### config.mk
export PLATFORM = ihp-sg13g2
export DESIGN_NAME = mealy_stim_driver
export DESIGN_NICKNAME = d
export VERILOG_FILES = /design/src/rtl/mealy_stim_driver.sv
export SDC_FILE = /design/constraint.sdc
export NUM_CORES = 1
export LEC_CHECK = 0
export ABC_AREA = 0
export BUFFER_PORTS_ARGS = -buffer_cell sg13g2_buf_2
export CAP_MARGIN = 20
export CORE_ASPECT_RATIO = 0.75
export CORE_UTILIZATION = 40
export CTS_CLUSTER_SIZE = 8
export DETAILED_ROUTE_END_ITERATION = 10
export PLACE_DENSITY_LB_ADDON = 0.08
export SETUP_SLACK_MARGIN = 0.2
export SLEW_MARGIN = 25
export SYNTH_ARGS = -nofsm -noshare
export SYNTH_HDL_FRONTEND = slang
export SYNTH_SLANG_ARGS = --single-unit
### constraint.sdc
create_clock -name clk -period 1.1 [get_ports clk]
set_input_delay 0.11 -clock clk [delete_from_list [all_inputs] [get_ports clk]]
set_output_delay 0.11 -clock clk [all_outputs]
set_load 0.01 [all_outputs]
### src/rtl/mealy_stim_driver.sv
// Paced stimulus driver for a 4-state Mealy target. It buffers symbols in a FIFO and steps the target at most once every DIV cycles.
// A shadow model of the target checks the target's state and output, and counts each cycle that has a mismatch.
module mealy_stim_driver #(
    parameter int unsigned DEPTH = 4,
    parameter int unsigned DIV   = 4,
    parameter int unsigned CNT_W = 8
) (
    input  logic             clk,
    input  logic             rst_n,
    input  logic             sym_valid,
    input  logic [1:0]       sym_data,
    output logic             sym_ready,
    input  logic             out_mealy,
    input  logic [1:0]       state_mealy,
    output logic             en_mealy,
    output logic [1:0]       in_mealy,
    output logic [1:0]       shadow_state,
    output logic             busy,
    output logic             err,
    output logic [CNT_W-1:0] err_cnt,
    input  logic             clr_err
);

    localparam int unsigned PTR_W  = $clog2(DEPTH);
    localparam int unsigned OCC_W  = PTR_W + 1;
    localparam int unsigned PACE_W = $clog2(DIV + 1);

    typedef enum logic [1:0] {
        IDLE  = 2'd0,
        WAIT  = 2'd1,
        ISSUE = 2'd2
    } ctrl_t;

    ctrl_t             state;
    ctrl_t             state_nxt;
    logic [1:0]        mem [DEPTH];
    logic [PTR_W-1:0]  wr_ptr;
    logic [PTR_W-1:0]  rd_ptr;
    logic [OCC_W-1:0]  occ;
    logic [OCC_W-1:0]  occ_nxt;
    logic [PACE_W-1:0] pace;
    logic              empty;
    logic              push;
    logic              pop;
    logic              mismatch;

    // Reference transition table; symbol 0 holds the state.
    function automatic logic [1:0] model_next(input logic [1:0] s, input logic [1:0] sym);
        logic [1:0] n;
        n = s;
        case ({s, sym})
            4'b00_01: n = 2'd3;
            4'b00_10: n = 2'd1;
            4'b00_11: n = 2'd2;
            4'b01_01: n = 2'd0;
            4'b01_10: n = 2'd3;
            4'b01_11: n = 2'd2;
            4'b10_01: n = 2'd1;
            4'b10_10: n = 2'd0;
            4'b10_11: n = 2'd3;
            4'b11_01: n = 2'd1;
            4'b11_10: n = 2'd0;
            4'b11_11: n = 2'd2;
            default:  n = s;
        endcase
        return n;
    endfunction

    function automatic logic model_out(input logic [1:0] s, input logic [1:0] sym);
        return ({s, sym} == 4'b00_01) || ({s, sym} == 4'b00_10) ||
               ({s, sym} == 4'b01_01) || ({s, sym} == 4'b10_00);
    endfunction

    assign empty = (occ == '0);

    // Handshakes, FIFO occupancy and mismatch detection.
    always_comb begin
        push     = sym_valid && sym_ready;
        pop      = (state_nxt == ISSUE);
        occ_nxt  = occ + OCC_W'(push) - OCC_W'(pop);
        mismatch = (state_mealy != shadow_state) ||
                   (en_mealy && (out_mealy != model_out(shadow_state, in_mealy)));
    end

    // Controller next-state logic.
    always_comb begin
        state_nxt = state;
        case (state)
            IDLE:    if (!empty && pace == '0) state_nxt = ISSUE;
            ISSUE: begin
                if (DIV > 1)     state_nxt = WAIT;
                else if (!empty) state_nxt = ISSUE;
                else             state_nxt = IDLE;
            end
            WAIT:    if (pace <= PACE_W'(1)) state_nxt = IDLE;
            default: state_nxt = IDLE;
        endcase
    end

    always_ff @(posedge clk or negedge rst_n) begin
        if (!rst_n) state <= IDLE;
        else        state <= state_nxt;
    end

    always_ff @(posedge clk) begin
        if (push) mem[wr_ptr] <= sym_data;
    end

    // The pacing count starts at DIV-1 on each issue and counts down every cycle until it reaches 0.
    always_ff @(posedge clk or negedge rst_n) begin
        if (!rst_n) begin
            wr_ptr    <= '0;
            rd_ptr    <= '0;
            occ       <= '0;
            pace      <= '0;
            en_mealy  <= 1'b0;
            in_mealy  <= 2'd0;
            sym_ready <= 1'b1;
            busy      <= 1'b0;
        end else begin
            occ       <= occ_nxt;
            sym_ready <= (occ_nxt != OCC_W'(DEPTH));
            busy      <= (occ_nxt != '0) || (state_nxt != IDLE);
            if (push) wr_ptr <= wr_ptr + PTR_W'(1);
            if (pop) begin
                rd_ptr   <= rd_ptr + PTR_W'(1);
                in_mealy <= mem[rd_ptr];
                en_mealy <= 1'b1;
                pace     <= PACE_W'(DIV - 1);
            end else begin
                en_mealy <= 1'b0;
                if (pace != '0) pace <= pace - PACE_W'(1);
            end
        end
    end

    // The shadow state advances at the end of each step. Mismatch cycles are counted until the count saturates, and clr_err takes priority.
    always_ff @(posedge clk or negedge rst_n) begin
        if (!rst_n) begin
            shadow_state <= 2'd2;
            err          <= 1'b0;
            err_cnt      <= '0;
        end else begin
            if (en_mealy) shadow_state <= model_next(shadow_state, in_mealy);
            if (clr_err) begin
                err     <= 1'b0;
                err_cnt <= '0;
            end else if (mismatch) begin
                err <= 1'b1;
                if (err_cnt != '1) err_cnt <= err_cnt + CNT_W'(1);
            end
        end
    end

endmodule

==> results_tabular.tex, run 1 <==
\begin{tabular}{lr}
\hline
Metric & Value \\
\hline
\multicolumn{2}{l}{\textbf{STA}} \\
Worst clock skew & 0.00950 ns \\
Final worst-path setup slack & -0.118 ns \\
Post-route clock period utilization & 111\% \\
Tmin final & 1.22 ns \\
Actual transition at the worst max-transition pin & 0.236 ns \\
Max Clock Freq & 821 MHz \\
Pins over their fanout limit & 0 \\
Final number of max-transition violations & 0 \\
Total setup violations reported at the end of the flow & 12 \\
RSZ-0062 raised after global routing & yes \\
Post-route setup TNS & -0.580 ns \\
Worst Hold Slack & 0.0938 ns \\
Final count of hold timing violations & 0 \\
Slew Limit Headroom & 90.6\% \\
\multicolumn{2}{l}{\textbf{Worst setup path}} \\
Critical path data arrival time & 1.31 ns \\
Worst reg-to-reg path cell count & 7 \\
CP Cell Sequence & and2\_1, a221oi\_1, xnor2\_1, a21o\_2, buf\_1, nand4\_1, a21oi\_1 \\
Critical path launch point & shadow\_state[1] \\
CP endpoint & err\_cnt[3] \\
Kind of start point of the critical path & flip-flop \\
Critical Setup Path Class & flip-flop to flip-flop \\
Peak fanout along the critical path & 4 \\
Worst flop-to-flop path endpoint & err\_cnt[3] \\
Required @ worst endpoint & 1.19 ns \\
Startpoint of the lowest-slack register-to-register path & shadow\_state[1] \\
Slowest library cell on the worst path & sg13g2\_dfrbpq\_2 \\
Reg2Reg Setup Slack & -0.12 ns \\
Endpoint class of the critical path & flip-flop \\
CP max stage delay & 0.20 ns \\
\multicolumn{2}{l}{\textbf{Route}} \\
Routed wire length & 5560 µm \\
Via density per instance & 5.70 \\
Number of remaining DRC errors & 0 \\
Number of vias in the routed layout & 1407 \\
Number of DRC markers after the initial detailed-route iteration & 161 \\
Antenna viol nets, final & 0 \\
First-pass DRT Iterations & 4 \\
Wire length per cell & 22.5 µm \\
\multicolumn{2}{l}{\textbf{GRT}} \\
GR Util All Layers & 5.18\% \\
Number of antenna violations at the first check in global routing & 0 \\
Vias in the first global route & 1422 \\
Largest net degree at the start of global routing & 9 \\
First-pass GRT wire length & 8540 µm \\
Final global-route overflow total & 0 \\
\multicolumn{2}{l}{\textbf{CTS}} \\
Deepest clock path buffer count & 2 \\
Clock Latency Late Sink & 0.23 ns \\
Clock buffer count from CTS & 9 \\
Number of H-tree branching levels & 3 \\
Post-CTS clock slew at the launch and capture registers of the worst setup and hold paths & 0.04 ns \\
CTS tree & done \\
Sinks on the clock net & 35 \\
Cell at the root of the clock tree & sg13g2\_buf\_4 \\
\multicolumn{2}{l}{\textbf{Floorplanning}} \\
Number of tap cells inserted & 0 \\
Width of the die & 137 µm \\
Die ar. & 0.0152 mm² \\
Die height & 111 µm \\
Placement row count & 19 \\
Initial core utilization & 42.7\% \\
Core Footprint & 0.00727 mm² \\
Count of pins on the block boundary & 25 \\
\multicolumn{2}{l}{\textbf{Yosys}} \\
Cells after synthesis & 161 \\
Count of unique library cells instantiated by Yosys & 31 \\
Average size of a mapped cell & 19.3 µm² \\
Combined area of all synthesized cells & 0.00310 mm² \\
Yosys reg bits & 35 \\
Number of warning messages in the yosys log & 1 \\
Post-synthesis sequential area ratio & 55.2\% \\
\multicolumn{2}{l}{\textbf{Placement}} \\
DPL Wire Length & 3970 µm \\
Pre-CTS setup slack & -0.0714 ns \\
Port bufs & 24 \\
Final Wtd Congestion & 0.466 \\
\multicolumn{2}{l}{\textbf{Layout}} \\
\# nets final & 251 \\
Relative area change from synthesis to final layout & 30.3\% \\
Antenna diode count & 0 \\
Share of post-route cells with drive strength above 1 & 30.0\% \\
Fin util & 55.6\% \\
\multicolumn{2}{l}{\textbf{Power}} \\
Worst ir drop on vdd & 16.0 mV \\
Power per cell area & 1300 mW/mm² \\
Leakage & 0.228 µW \\
\multicolumn{2}{l}{\textbf{Outcome}} \\
Run status & finished, violations left \\
Violations in the final reports & setup timing \\
\multicolumn{2}{l}{\textbf{Worst hold path}} \\
Class of the tightest hold or removal check & primary input to asynchronous set/reset pin \\
\multicolumn{2}{l}{\textbf{Run}} \\
Number of violations of the max-capacitance limit & 0 \\
\hline
\end{tabular}
## per-stage QoR
stage,cell area (µm²),cells,total power (µW)
4_1_cts,3910,240,5120
3_5_place_dp,3580,218,4220
3_3_place_gp,3580,218,4170
6_report,4050,247,5260
5_1_grt,4050,247,5570
2_1_floorplan,3210,168,3740
## placed cells by master (no fill, tap or decap), types with 7 or more instances in the layout
cell             count
sg13g2_buf_1        34
sg13g2_buf_2        29
sg13g2_dfrbpq_1     27
sg13g2_o21ai_1      15
sg13g2_inv_1        13
sg13g2_mux2_1       10
sg13g2_xnor2_1       9
sg13g2_buf_4         9
sg13g2_a21oi_1       8
sg13g2_dfrbpq_2      8
sg13g2_tiehi         8
sg13g2_nor2_1        7
sg13g2_nor2b_1       7
## logic make-up after synthesis
kind of cell	synth area share, %
DFF	55.2
buffers and inverters	3.80
xor gates and xnor gates	5.14
and+or+nand+nor	15.5
AOI/OAI and AO/OA	10.5
other	0.234
muxes	9.59
## cell usage after synthesis
| cell type | count | area, µm² |
|---|---|---|
| sg13g2_a22oi_1 | 3 | 32.5 |
| sg13g2_nand2b_1 | 4 | 36.3 |
| sg13g2_mux4_1 | 2 | 76.2 |
| sg13g2_nor3_1 | 6 | 54.4 |
| sg13g2_a21o_1 | 2 | 25.4 |
| sg13g2_buf_1 | 2 | 14.5 |
| sg13g2_or3_2 | 1 | 14.5 |
| sg13g2_xor2_1 | 2 | 29.0 |
| sg13g2_a21oi_1 | 13 | 118 |
| sg13g2_buf_4 | 2 | 29.0 |
| sg13g2_inv_2 | 1 | 7.26 |
| sg13g2_nand2_1 | 5 | 36.3 |
| sg13g2_nor2_1 | 10 | 72.6 |
| sg13g2_mux2_2 | 2 | 39.9 |
| sg13g2_inv_1 | 8 | 43.5 |
| sg13g2_dfrbpq_1 | 35 | 1710 |
| sg13g2_nor4_1 | 2 | 21.8 |
| sg13g2_and2_1 | 3 | 27.2 |
| sg13g2_nand4_1 | 2 | 21.8 |
| sg13g2_buf_8 | 1 | 23.6 |
| sg13g2_xnor2_1 | 9 | 131 |
| sg13g2_or3_1 | 1 | 12.7 |
| sg13g2_nor2b_1 | 10 | 90.7 |
| sg13g2_a221oi_1 | 1 | 14.5 |
| sg13g2_mux2_1 | 10 | 181 |
| sg13g2_nand3_1 | 3 | 27.2 |
| sg13g2_or4_1 | 1 | 14.5 |
| sg13g2_tiehi | 1 | 7.26 |
| sg13g2_nand3b_1 | 3 | 38.1 |
| sg13g2_o21ai_1 | 15 | 136 |
| sg13g2_and3_1 | 1 | 12.7 |
## worst min path at each step
stage,start,endpoint,cells after the start
2_1_floorplan,rst_n,busy,0
3_3_place_gp,clr_err,err_cnt[2],2
3_5_place_dp,clr_err,err_cnt[2],2
6_report,rst_n,pace[1],1
5_1_grt,rst_n,pace[1],1
4_1_cts,clr_err,err_cnt[2],2
## layer usage
metal / global-route usage, % / routed length (µm) / up-vias
Metal2: 12.6 / 2980 / 631
Metal1: - / - / 752
Metal4: 0 / 66 / 0
Metal5: 0 / 0 / -
Metal3: 8.52 / 2510 / 24
## area by class of cell
cell class                      count  area (µm²)
Clock buffer                       11         145
Clock inverter                      5        27.2
Fill cell                         403        3230
Inverter                            9        54.4
Multi-Input combinational cell    111        1360
Sequential cell                    35        1730
Tie cell                            8        58.1
Timing Repair Buffer               68         675
## state kept, by name, indices dropped and copies added, names as in the netlist
name          cells
busy              1
en_mealy          1
err               1
err_cnt           8
in_mealy          2
mem               8
occ               3
pace              3
rd_ptr            2
shadow_state      2
state             1
sym_ready         1
wr_ptr            2
## where the power goes
part / internal, µW / switching (µW)
clock: 333 / 307
sequential: 2430 / 242
combinational: 1130 / 810
total: 3900 / 1360
## worst max-delay path, delay by kind of cell, from the launching register on
family          cells  cell delay (ns)
compound gates      3             0.47
simple gates        2             0.20
buf+inv             1             0.08
xor+xnor            1             0.14
flops               1             0.20
## repair_timing
item / CTS / global route
hold buffers: 0 / 1
setup buffers: 6 / 6
hold endpoints to repair: 0 / 1
pin swaps: 9 / 8
cloned: 0 / 0
gates resized for setup: 15 / 12
endpoints found under the setup margin: 24 / 26
Power figures use the tool's default switching activity.
==> run 2, diff against run 1 <==
- CORE_MARGIN: default -> 17
- CTS_CLUSTER_SIZE: 8 -> default
==> results_tabular.tex, run 2 (synthesis results as in run 1) <==
\begin{tabular}{lr}
\hline
Metric & Value \\
\hline
\multicolumn{2}{l}{\textbf{Worst hold path}} \\
Worst hold path depth & 2 \\
Hold-critical path endpoint & err\_cnt[2] \\
Class of the tightest hold or removal check & primary input to flip-flop \\
Hold Startpoint & clr\_err \\
\multicolumn{2}{l}{\textbf{STA}} \\
Final count of hold timing violations & 0 (unchanged) \\
Max Clock Freq & 896 MHz (+9.2\%) \\
RSZ-0062 raised after global routing & yes \\
Final number of max-transition violations & 0 (unchanged) \\
Pins over their fanout limit & 0 (unchanged) \\
Slew Limit Headroom & 90.9\% (+0.34 points) \\
Actual transition at the worst max-transition pin & 0.228 ns (-0.00853 ns) \\
Tmin final & 1.12 ns (-0.102 ns) \\
Post-route clock period utilization & 101\% (-9.3 points) \\
Final worst-path setup slack & -0.0159 ns (+0.102 ns) \\
Total setup violations reported at the end of the flow & 5 (-7) \\
Worst clock skew & 0.00518 ns (-0.00432 ns) \\
\multicolumn{2}{l}{\textbf{CTS}} \\
Cell at the root of the clock tree & sg13g2\_buf\_4 \\
CTS tree & done \\
Sinks on the clock net & 35 (unchanged) \\
Clock buffer count from CTS & 9 (unchanged) \\
Number of H-tree branching levels & 3 (unchanged) \\
Post-CTS clock slew at the launch and capture registers of the worst setup and hold paths & 0.04 ns (about the same) \\
Clock Latency Late Sink & 0.23 ns (about the same) \\
Hold Buf Count CTS & 0 (unchanged) \\
Deepest clock path buffer count & 2 (unchanged) \\
\multicolumn{2}{l}{\textbf{Floorplanning}} \\
Placement row count & 19 (unchanged) \\
Die ar. & 0.0150 mm² (-1.6\%) \\
Die height & 110 µm (-0.90\%) \\
Count of pins on the block boundary & 25 (unchanged) \\
Number of tap cells inserted & 0 (unchanged) \\
Core Footprint & 0.00727 mm² (unchanged) \\
Initial core utilization & 42.7\% (unchanged) \\
Width of the die & 136 µm (-0.73\%) \\
\multicolumn{2}{l}{\textbf{Worst setup path}} \\
Critical path data arrival time & 1.22 ns (-0.09 ns) \\
Required @ worst endpoint & 1.20 ns (about the same) \\
Worst reg-to-reg path cell count & 8 (+1) \\
Peak fanout along the critical path & 5 (+1) \\
Endpoint class of the critical path & flip-flop \\
Critical Setup Path Class & flip-flop to flip-flop \\
Worst flop-to-flop path endpoint & err\_cnt[2] \\
Reg2Reg Setup Slack & -0.02 ns (+0.10 ns) \\
Startpoint of the lowest-slack register-to-register path & shadow\_state[1] \\
Kind of start point of the critical path & flip-flop \\
\multicolumn{2}{l}{\textbf{GRT}} \\
Global routing Metal2 resource utilization & 12.2\% (-0.44 points) \\
Final global-route overflow total & 0 (unchanged) \\
Largest net degree at the start of global routing & 9 (unchanged) \\
GRT Max-Usage Layer & Metal2 \\
Global-route Metal4 utilization & 0\% (unchanged) \\
First-pass GRT wire length & 8760 µm (+2.5\%) \\
Metal3 Usage GRT & 9.39\% (+0.87 points) \\
GR Util All Layers & 5.33\% (+0.15 points) \\
Number of antenna violations at the first check in global routing & 0 (unchanged) \\
Vias in the first global route & 1477 (+3.9\%) \\
\multicolumn{2}{l}{\textbf{Power}} \\
Combinational Power Share & 34.6\% (-2.3 points) \\
Fraction of power spent switching nets & 25.4\% (-0.41 points) \\
Worst ir drop on vdd & 7.97 mV (-50\%) \\
Clk pwr share & 12.6\% (+0.4 points) \\
Power per cell area & 1280 mW/mm² (-1.8\%) \\
Psw & 1280 µW (-5.5\%) \\
Total power after layout & 5050 µW (-3.9\%) \\
Internal power & 3770 µW (-3.4\%) \\
Leakage & 0.231 µW (+1.5\%) \\
Register share of total power & 52.8\% (+1.9 points) \\
\multicolumn{2}{l}{\textbf{Route}} \\
Antenna viol nets, final & 0 (unchanged) \\
First-pass DRT Iterations & 4 (unchanged) \\
Via density per instance & 5.74 (+0.71\%) \\
Number of vias in the routed layout & 1394 (-0.92\%) \\
Wire length per cell & 21.8 µm (-3.2\%) \\
Number of DRC markers after the initial detailed-route iteration & 131 (-19\%) \\
Number of remaining DRC errors & 0 (unchanged) \\
Routed wire length & 5290 µm (-4.8\%) \\
\multicolumn{2}{l}{\textbf{Layout}} \\
Largest registers ranked by flip-flop count & err\_cnt (8), mem (8) \\
Commonest non-fill, non-tap cell in the layout & sg13g2\_buf\_1 \\
\# nets final & 247 (-1.6\%) \\
Relative area change from synthesis to final layout & 27.5\% \\
Share of post-route cells with drive strength above 1 & 28.8\% (-1.2 points) \\
Antenna diode count & 0 (unchanged) \\
Most frequent cells in the layout & sg13g2\_buf\_1, sg13g2\_dfrbpq\_1, sg13g2\_buf\_2, sg13g2\_o21ai\_1, sg13g2\_inv\_1 \\
\multicolumn{2}{l}{\textbf{Run}} \\
Number of violations of the max-capacitance limit & 0 (unchanged) \\
\multicolumn{2}{l}{\textbf{Placement}} \\
Port bufs & 24 (unchanged) \\
Final Wtd Congestion & 0.466 (-0.11\%) \\
DPL Wire Length & 4010 µm (+1.0\%) \\
Pre-CTS setup slack & -0.0528 ns (+0.0186 ns) \\
\multicolumn{2}{l}{\textbf{Outcome}} \\
Violations in the final reports & setup timing \\
Run status & finished, violations left \\
\hline
\end{tabular}
[run 2: cell count changes in the layout (fill, tap and decap cells not counted), sizes merged]
| cell | delta |
|---|---|
| buf | -3 |
| dlygate4sd3 | -1 |
[run 2: power groups by stage]
stage	logic, µW	registers (µW)	clock network [µW]
final	1750	2670	635
after global routing	1950	2710	717
after CTS	1730	2660	657
after detailed placement	1580	2660	0
after global placement	1550	2650	0
after floorplan	1020	2720	0
[run 2: worst max-delay path by stage]
stage | startpoint | to | slack [ns] | depth (start not counted)
floorplan | in_mealy[1] | err_cnt[4] | -0.02 | 7
global placement | in_mealy[1] | err_cnt[6] | -0.01 | 7
detailed placement | shadow_state[1] | err_cnt[6] | -0.05 | 7
CTS | shadow_state[1] | err_cnt[0] | -0.02 | 6
global route | shadow_state[1] | err_cnt[5] | -0.15 | 6
finish | shadow_state[1] | err_cnt[2] | -0.02 | 8
[run 2: worst max-delay path, cell delays in order (launching register included)]
cell and delay, ns:
sg13g2_dfrbpq_2 0.20, sg13g2_and2_1 0.08, sg13g2_a221oi_1 0.16, sg13g2_xnor2_1 0.13, sg13g2_buf_1 0.10, sg13g2_a21oi_2 0.07, sg13g2_buf_8 0.09, sg13g2_o21ai_1 0.08
sg13g2_a21oi_1 0.07
[run 2: per-stage QoR]
stage	hold WS, ns	setup TNS (ns)	instance area [µm²]	utilization (%)	cells
2_1_floorplan	0.207	-0.0769	3210	-	168
3_3_place_gp	0.252	-0.0180	3600	49.5	219
3_5_place_dp	0.254	-0.187	3600	49.5	219
4_1_cts	0.0165	-0.0460	3900	53.7	241
5_1_grt	0.00541	-1.08	3960	54.4	243
6_report	0.0266	-0.0497	3960	54.4	243
[run 2: repair_timing]
| action | CTS | global route |
|---|---|---|
| setup buffers | 6 | 2 |
| endpoints found under the setup margin | 22 | 24 |
| resized for setup | 15 | 8 |
| pin swaps | 10 | 4 |
[run 2: routing by layer]
| layer | up-vias | routed length (µm) |
|---|---|---|
| Metal4 | 0 | 43 |
| Metal3 | 12 | 2500 |
| Metal1 | 742 | - |
| Metal5 | - | 0 |
| Metal2 | 640 | 2750 |
[run 2: final cells by class]
cell class	count	area (µm²)
clock buffers	11	145
clock inverters	5	27.2
fillers	406	3320
inverters	9	50.8
multi-input cells	111	1340
flip-flops and latches	35	1730
tie cells	8	58.1
repair buffers	64	602
==> run 3, diff against run 2 <==
- CTS_BUF_LIST: default -> sg13g2_buf_16
==> results_tabular.tex, run 3 (synthesis results as in run 1) <==
\begin{tabular}{lr}
\hline
Metric & Value \\
\hline
\multicolumn{2}{l}{\textbf{Run}} \\
Number of violations of the max-capacitance limit & 0 (unchanged) \\
\multicolumn{2}{l}{\textbf{Power}} \\
Leakage & 0.222 µW (-3.9\%) \\
Power per cell area & 1440 mW/mm² (+13\%) \\
Worst ir drop on vdd & 10.0 mV (+26\%) \\
\multicolumn{2}{l}{\textbf{Floorplanning}} \\
Number of tap cells inserted & 0 (unchanged) \\
Placement row count & 19 (unchanged) \\
Die ar. & 0.0150 mm² (unchanged) \\
Count of pins on the block boundary & 25 (unchanged) \\
Width of the die & 136 µm (unchanged) \\
Die height & 110 µm (unchanged) \\
Core Footprint & 0.00727 mm² (unchanged) \\
Initial core utilization & 42.7\% (unchanged) \\
\multicolumn{2}{l}{\textbf{Layout}} \\
Share of post-route cells with drive strength above 1 & 29.1\% (+0.29 points) \\
Final non-filler cell area & 0.00422 mm² (+6.6\%) \\
Commonest non-fill, non-tap cell in the layout & sg13g2\_buf\_1 \\
FILL cells & 392 (-3.4\%) \\
Most frequent cells in the layout & sg13g2\_buf\_1, sg13g2\_buf\_2, sg13g2\_dfrbpq\_1, sg13g2\_inv\_1, sg13g2\_o21ai\_1 \\
FF/Latch Area & 0.00173 mm² (unchanged) \\
\# nets final & 248 (+0.40\%) \\
Antenna diode count & 0 (unchanged) \\
Relative area change from synthesis to final layout & 35.9\% \\
Largest registers ranked by flip-flop count & err\_cnt (8), mem (8) \\
Footprint of the multi-input gates & 0.00135 mm² (+0.14\%) \\
\multicolumn{2}{l}{\textbf{GRT}} \\
Vias in the first global route & 1466 (-0.74\%) \\
First-pass GRT wire length & 8810 µm (+0.57\%) \\
Final global-route overflow total & 0 (unchanged) \\
Largest net degree at the start of global routing & 9 (unchanged) \\
GR Util All Layers & 5.36\% (+0.034 points) \\
Number of antenna violations at the first check in global routing & 0 (unchanged) \\
\multicolumn{2}{l}{\textbf{Worst hold path}} \\
Hold Startpoint & clr\_err \\
Hold-critical path endpoint & err\_cnt[2] \\
Class of the tightest hold or removal check & primary input to flip-flop \\
Worst hold path depth & 2 (unchanged) \\
\multicolumn{2}{l}{\textbf{Route}} \\
Via density per instance & 5.66 (-1.3\%) \\
Antenna viol nets, final & 0 (unchanged) \\
Number of DRC markers after the initial detailed-route iteration & 111 (-15\%) \\
WL Metal4 & 41 µm (-4.7\%) \\
Routed wire length & 5330 µm (+0.77\%) \\
Number of vias in the routed layout & 1382 (-0.86\%) \\
Total length of routed Metal3 wires & 2460 µm (-1.4\%) \\
Wire length per cell & 21.9 µm (+0.36\%) \\
First-pass DRT Iterations & 4 (unchanged) \\
Number of remaining DRC errors & 0 (unchanged) \\
Routed Metal2 length & 2830 µm (+2.9\%) \\
\multicolumn{2}{l}{\textbf{CTS}} \\
Post-CTS clock slew at the launch and capture registers of the worst setup and hold paths & 0.02 ns (-0.02 ns) \\
Clock Latency Late Sink & 0.16 ns (-0.07 ns) \\
CTS tree & done \\
Cell at the root of the clock tree & sg13g2\_buf\_16 \\
Number of H-tree branching levels & 3 (unchanged) \\
Deepest clock path buffer count & 2 (unchanged) \\
Sinks on the clock net & 35 (unchanged) \\
Clock buffer count from CTS & 9 (unchanged) \\
\multicolumn{2}{l}{\textbf{STA}} \\
Actual transition at the worst max-transition pin & 0.233 ns (+0.00490 ns) \\
Worst clock skew & 0.00127 ns (-0.00391 ns) \\
Final worst-path setup slack & -0.0146 ns (+0.00126 ns) \\
RSZ-0062 raised after global routing & yes \\
Final count of hold timing violations & 0 (unchanged) \\
Slew Limit Headroom & 90.7\% (-0.20 points) \\
Total setup violations reported at the end of the flow & 3 (-2) \\
Tmin final & 1.11 ns (-0.00126 ns) \\
Pins over their fanout limit & 0 (unchanged) \\
Max Clock Freq & 897 MHz (+0.11\%) \\
Post-route clock period utilization & 101\% (-0.11 points) \\
Final number of max-transition violations & 0 (unchanged) \\
\multicolumn{2}{l}{\textbf{Worst setup path}} \\
Kind of start point of the critical path & flip-flop \\
Critical Setup Path Class & flip-flop to flip-flop \\
Worst reg-to-reg path cell count & 8 (unchanged) \\
Peak fanout along the critical path & 5 (unchanged) \\
Endpoint class of the critical path & flip-flop \\
Critical path data arrival time & 1.15 ns (-0.07 ns) \\
Startpoint of the lowest-slack register-to-register path & shadow\_state[1] \\
Required @ worst endpoint & 1.14 ns (-0.06 ns) \\
Worst flop-to-flop path endpoint & err\_cnt[2] \\
Reg2Reg Setup Slack & -0.01 ns (about the same) \\
\multicolumn{2}{l}{\textbf{Placement}} \\
Placed cell area & 0.00360 mm² (unchanged) \\
Pre-CTS setup slack & -0.0528 ns (unchanged) \\
DPL Wire Length & 4010 µm (unchanged) \\
Port bufs & 24 (unchanged) \\
Final Wtd Congestion & 0.466 (unchanged) \\
\multicolumn{2}{l}{\textbf{Outcome}} \\
Violations in the final reports & setup timing \\
Run status & finished, violations left \\
\hline
\end{tabular}
run 3: cell types whose count changed in the layout (fill, tap and decap cells not counted), sizes merged:
cell / change
inv: +2
buf: -1
run 3: critical path, cell delays in order (launching register included):
cell and delay (ns):
sg13g2_dfrbpq_2 0.19, sg13g2_and2_1 0.08, sg13g2_a221oi_1 0.16, sg13g2_xnor2_1 0.13, sg13g2_buf_1 0.10, sg13g2_a21oi_2 0.07, sg13g2_buf_8 0.10, sg13g2_o21ai_1 0.09
sg13g2_a21oi_1 0.07
run 3: cell type report:
class	instances	share of cell area, %
Sequential cell	35	41.0
Multi-Input combinational cell	111	31.9
Timing Repair Buffer	65	14.0
Clock buffer	9	9.67
Tie cell	8	1.38
Inverter	9	1.20
Clock inverter	7	0.903
run 3: power breakdown:
| group | switching, µW | internal, µW |
|---|---|---|
| registers | 233 | 2440 |
| logic | 767 | 992 |
| clock network | 449 | 1200 |
run 3: routing by layer:
metal / part of all wire (%) / track usage (%)
Metal2: 53 / 12.8
Metal3: 46 / 9.00
Metal4: 0.77 / 0
Metal5: 0 / 0
run 3: how the worst max path moves through the flow:
stage            endpoint  slack [ns]       startpoint
2_1_floorplan  err_cnt[4]       -0.02      in_mealy[1]
3_3_place_gp   err_cnt[6]       -0.01      in_mealy[1]
3_5_place_dp   err_cnt[6]       -0.05  shadow_state[1]
4_1_cts        err_cnt[2]      -0.007  shadow_state[1]
5_1_grt        err_cnt[2]       -0.13  shadow_state[1]
6_report       err_cnt[2]       -0.01  shadow_state[1]
run 3: stage by stage:
stage	hold slack [ns]	instances	power [µW]	util [%]	TNS, ns
floorplan	0.207	168	3740	-	-0.0769
global placement	0.252	219	4200	49.5	-0.0180
detailed placement	0.254	219	4240	49.5	-0.187
CTS	0.0803	240	6040	57.0	-0.0107
global route	0.0876	244	6410	58.0	-0.897
finish	0.0872	244	6090	58.0	-0.0214
run 3: repair_timing:
item / CTS / global route
resized for setup: 11 / 11
gates cloned: 0 / 0
hold buffers: 0 / 0
pin swaps: 10 / 6
hold endpoints to repair: 0 / 0
endpoints found under the setup margin: 21 / 27
setup buffers: 5 / 4
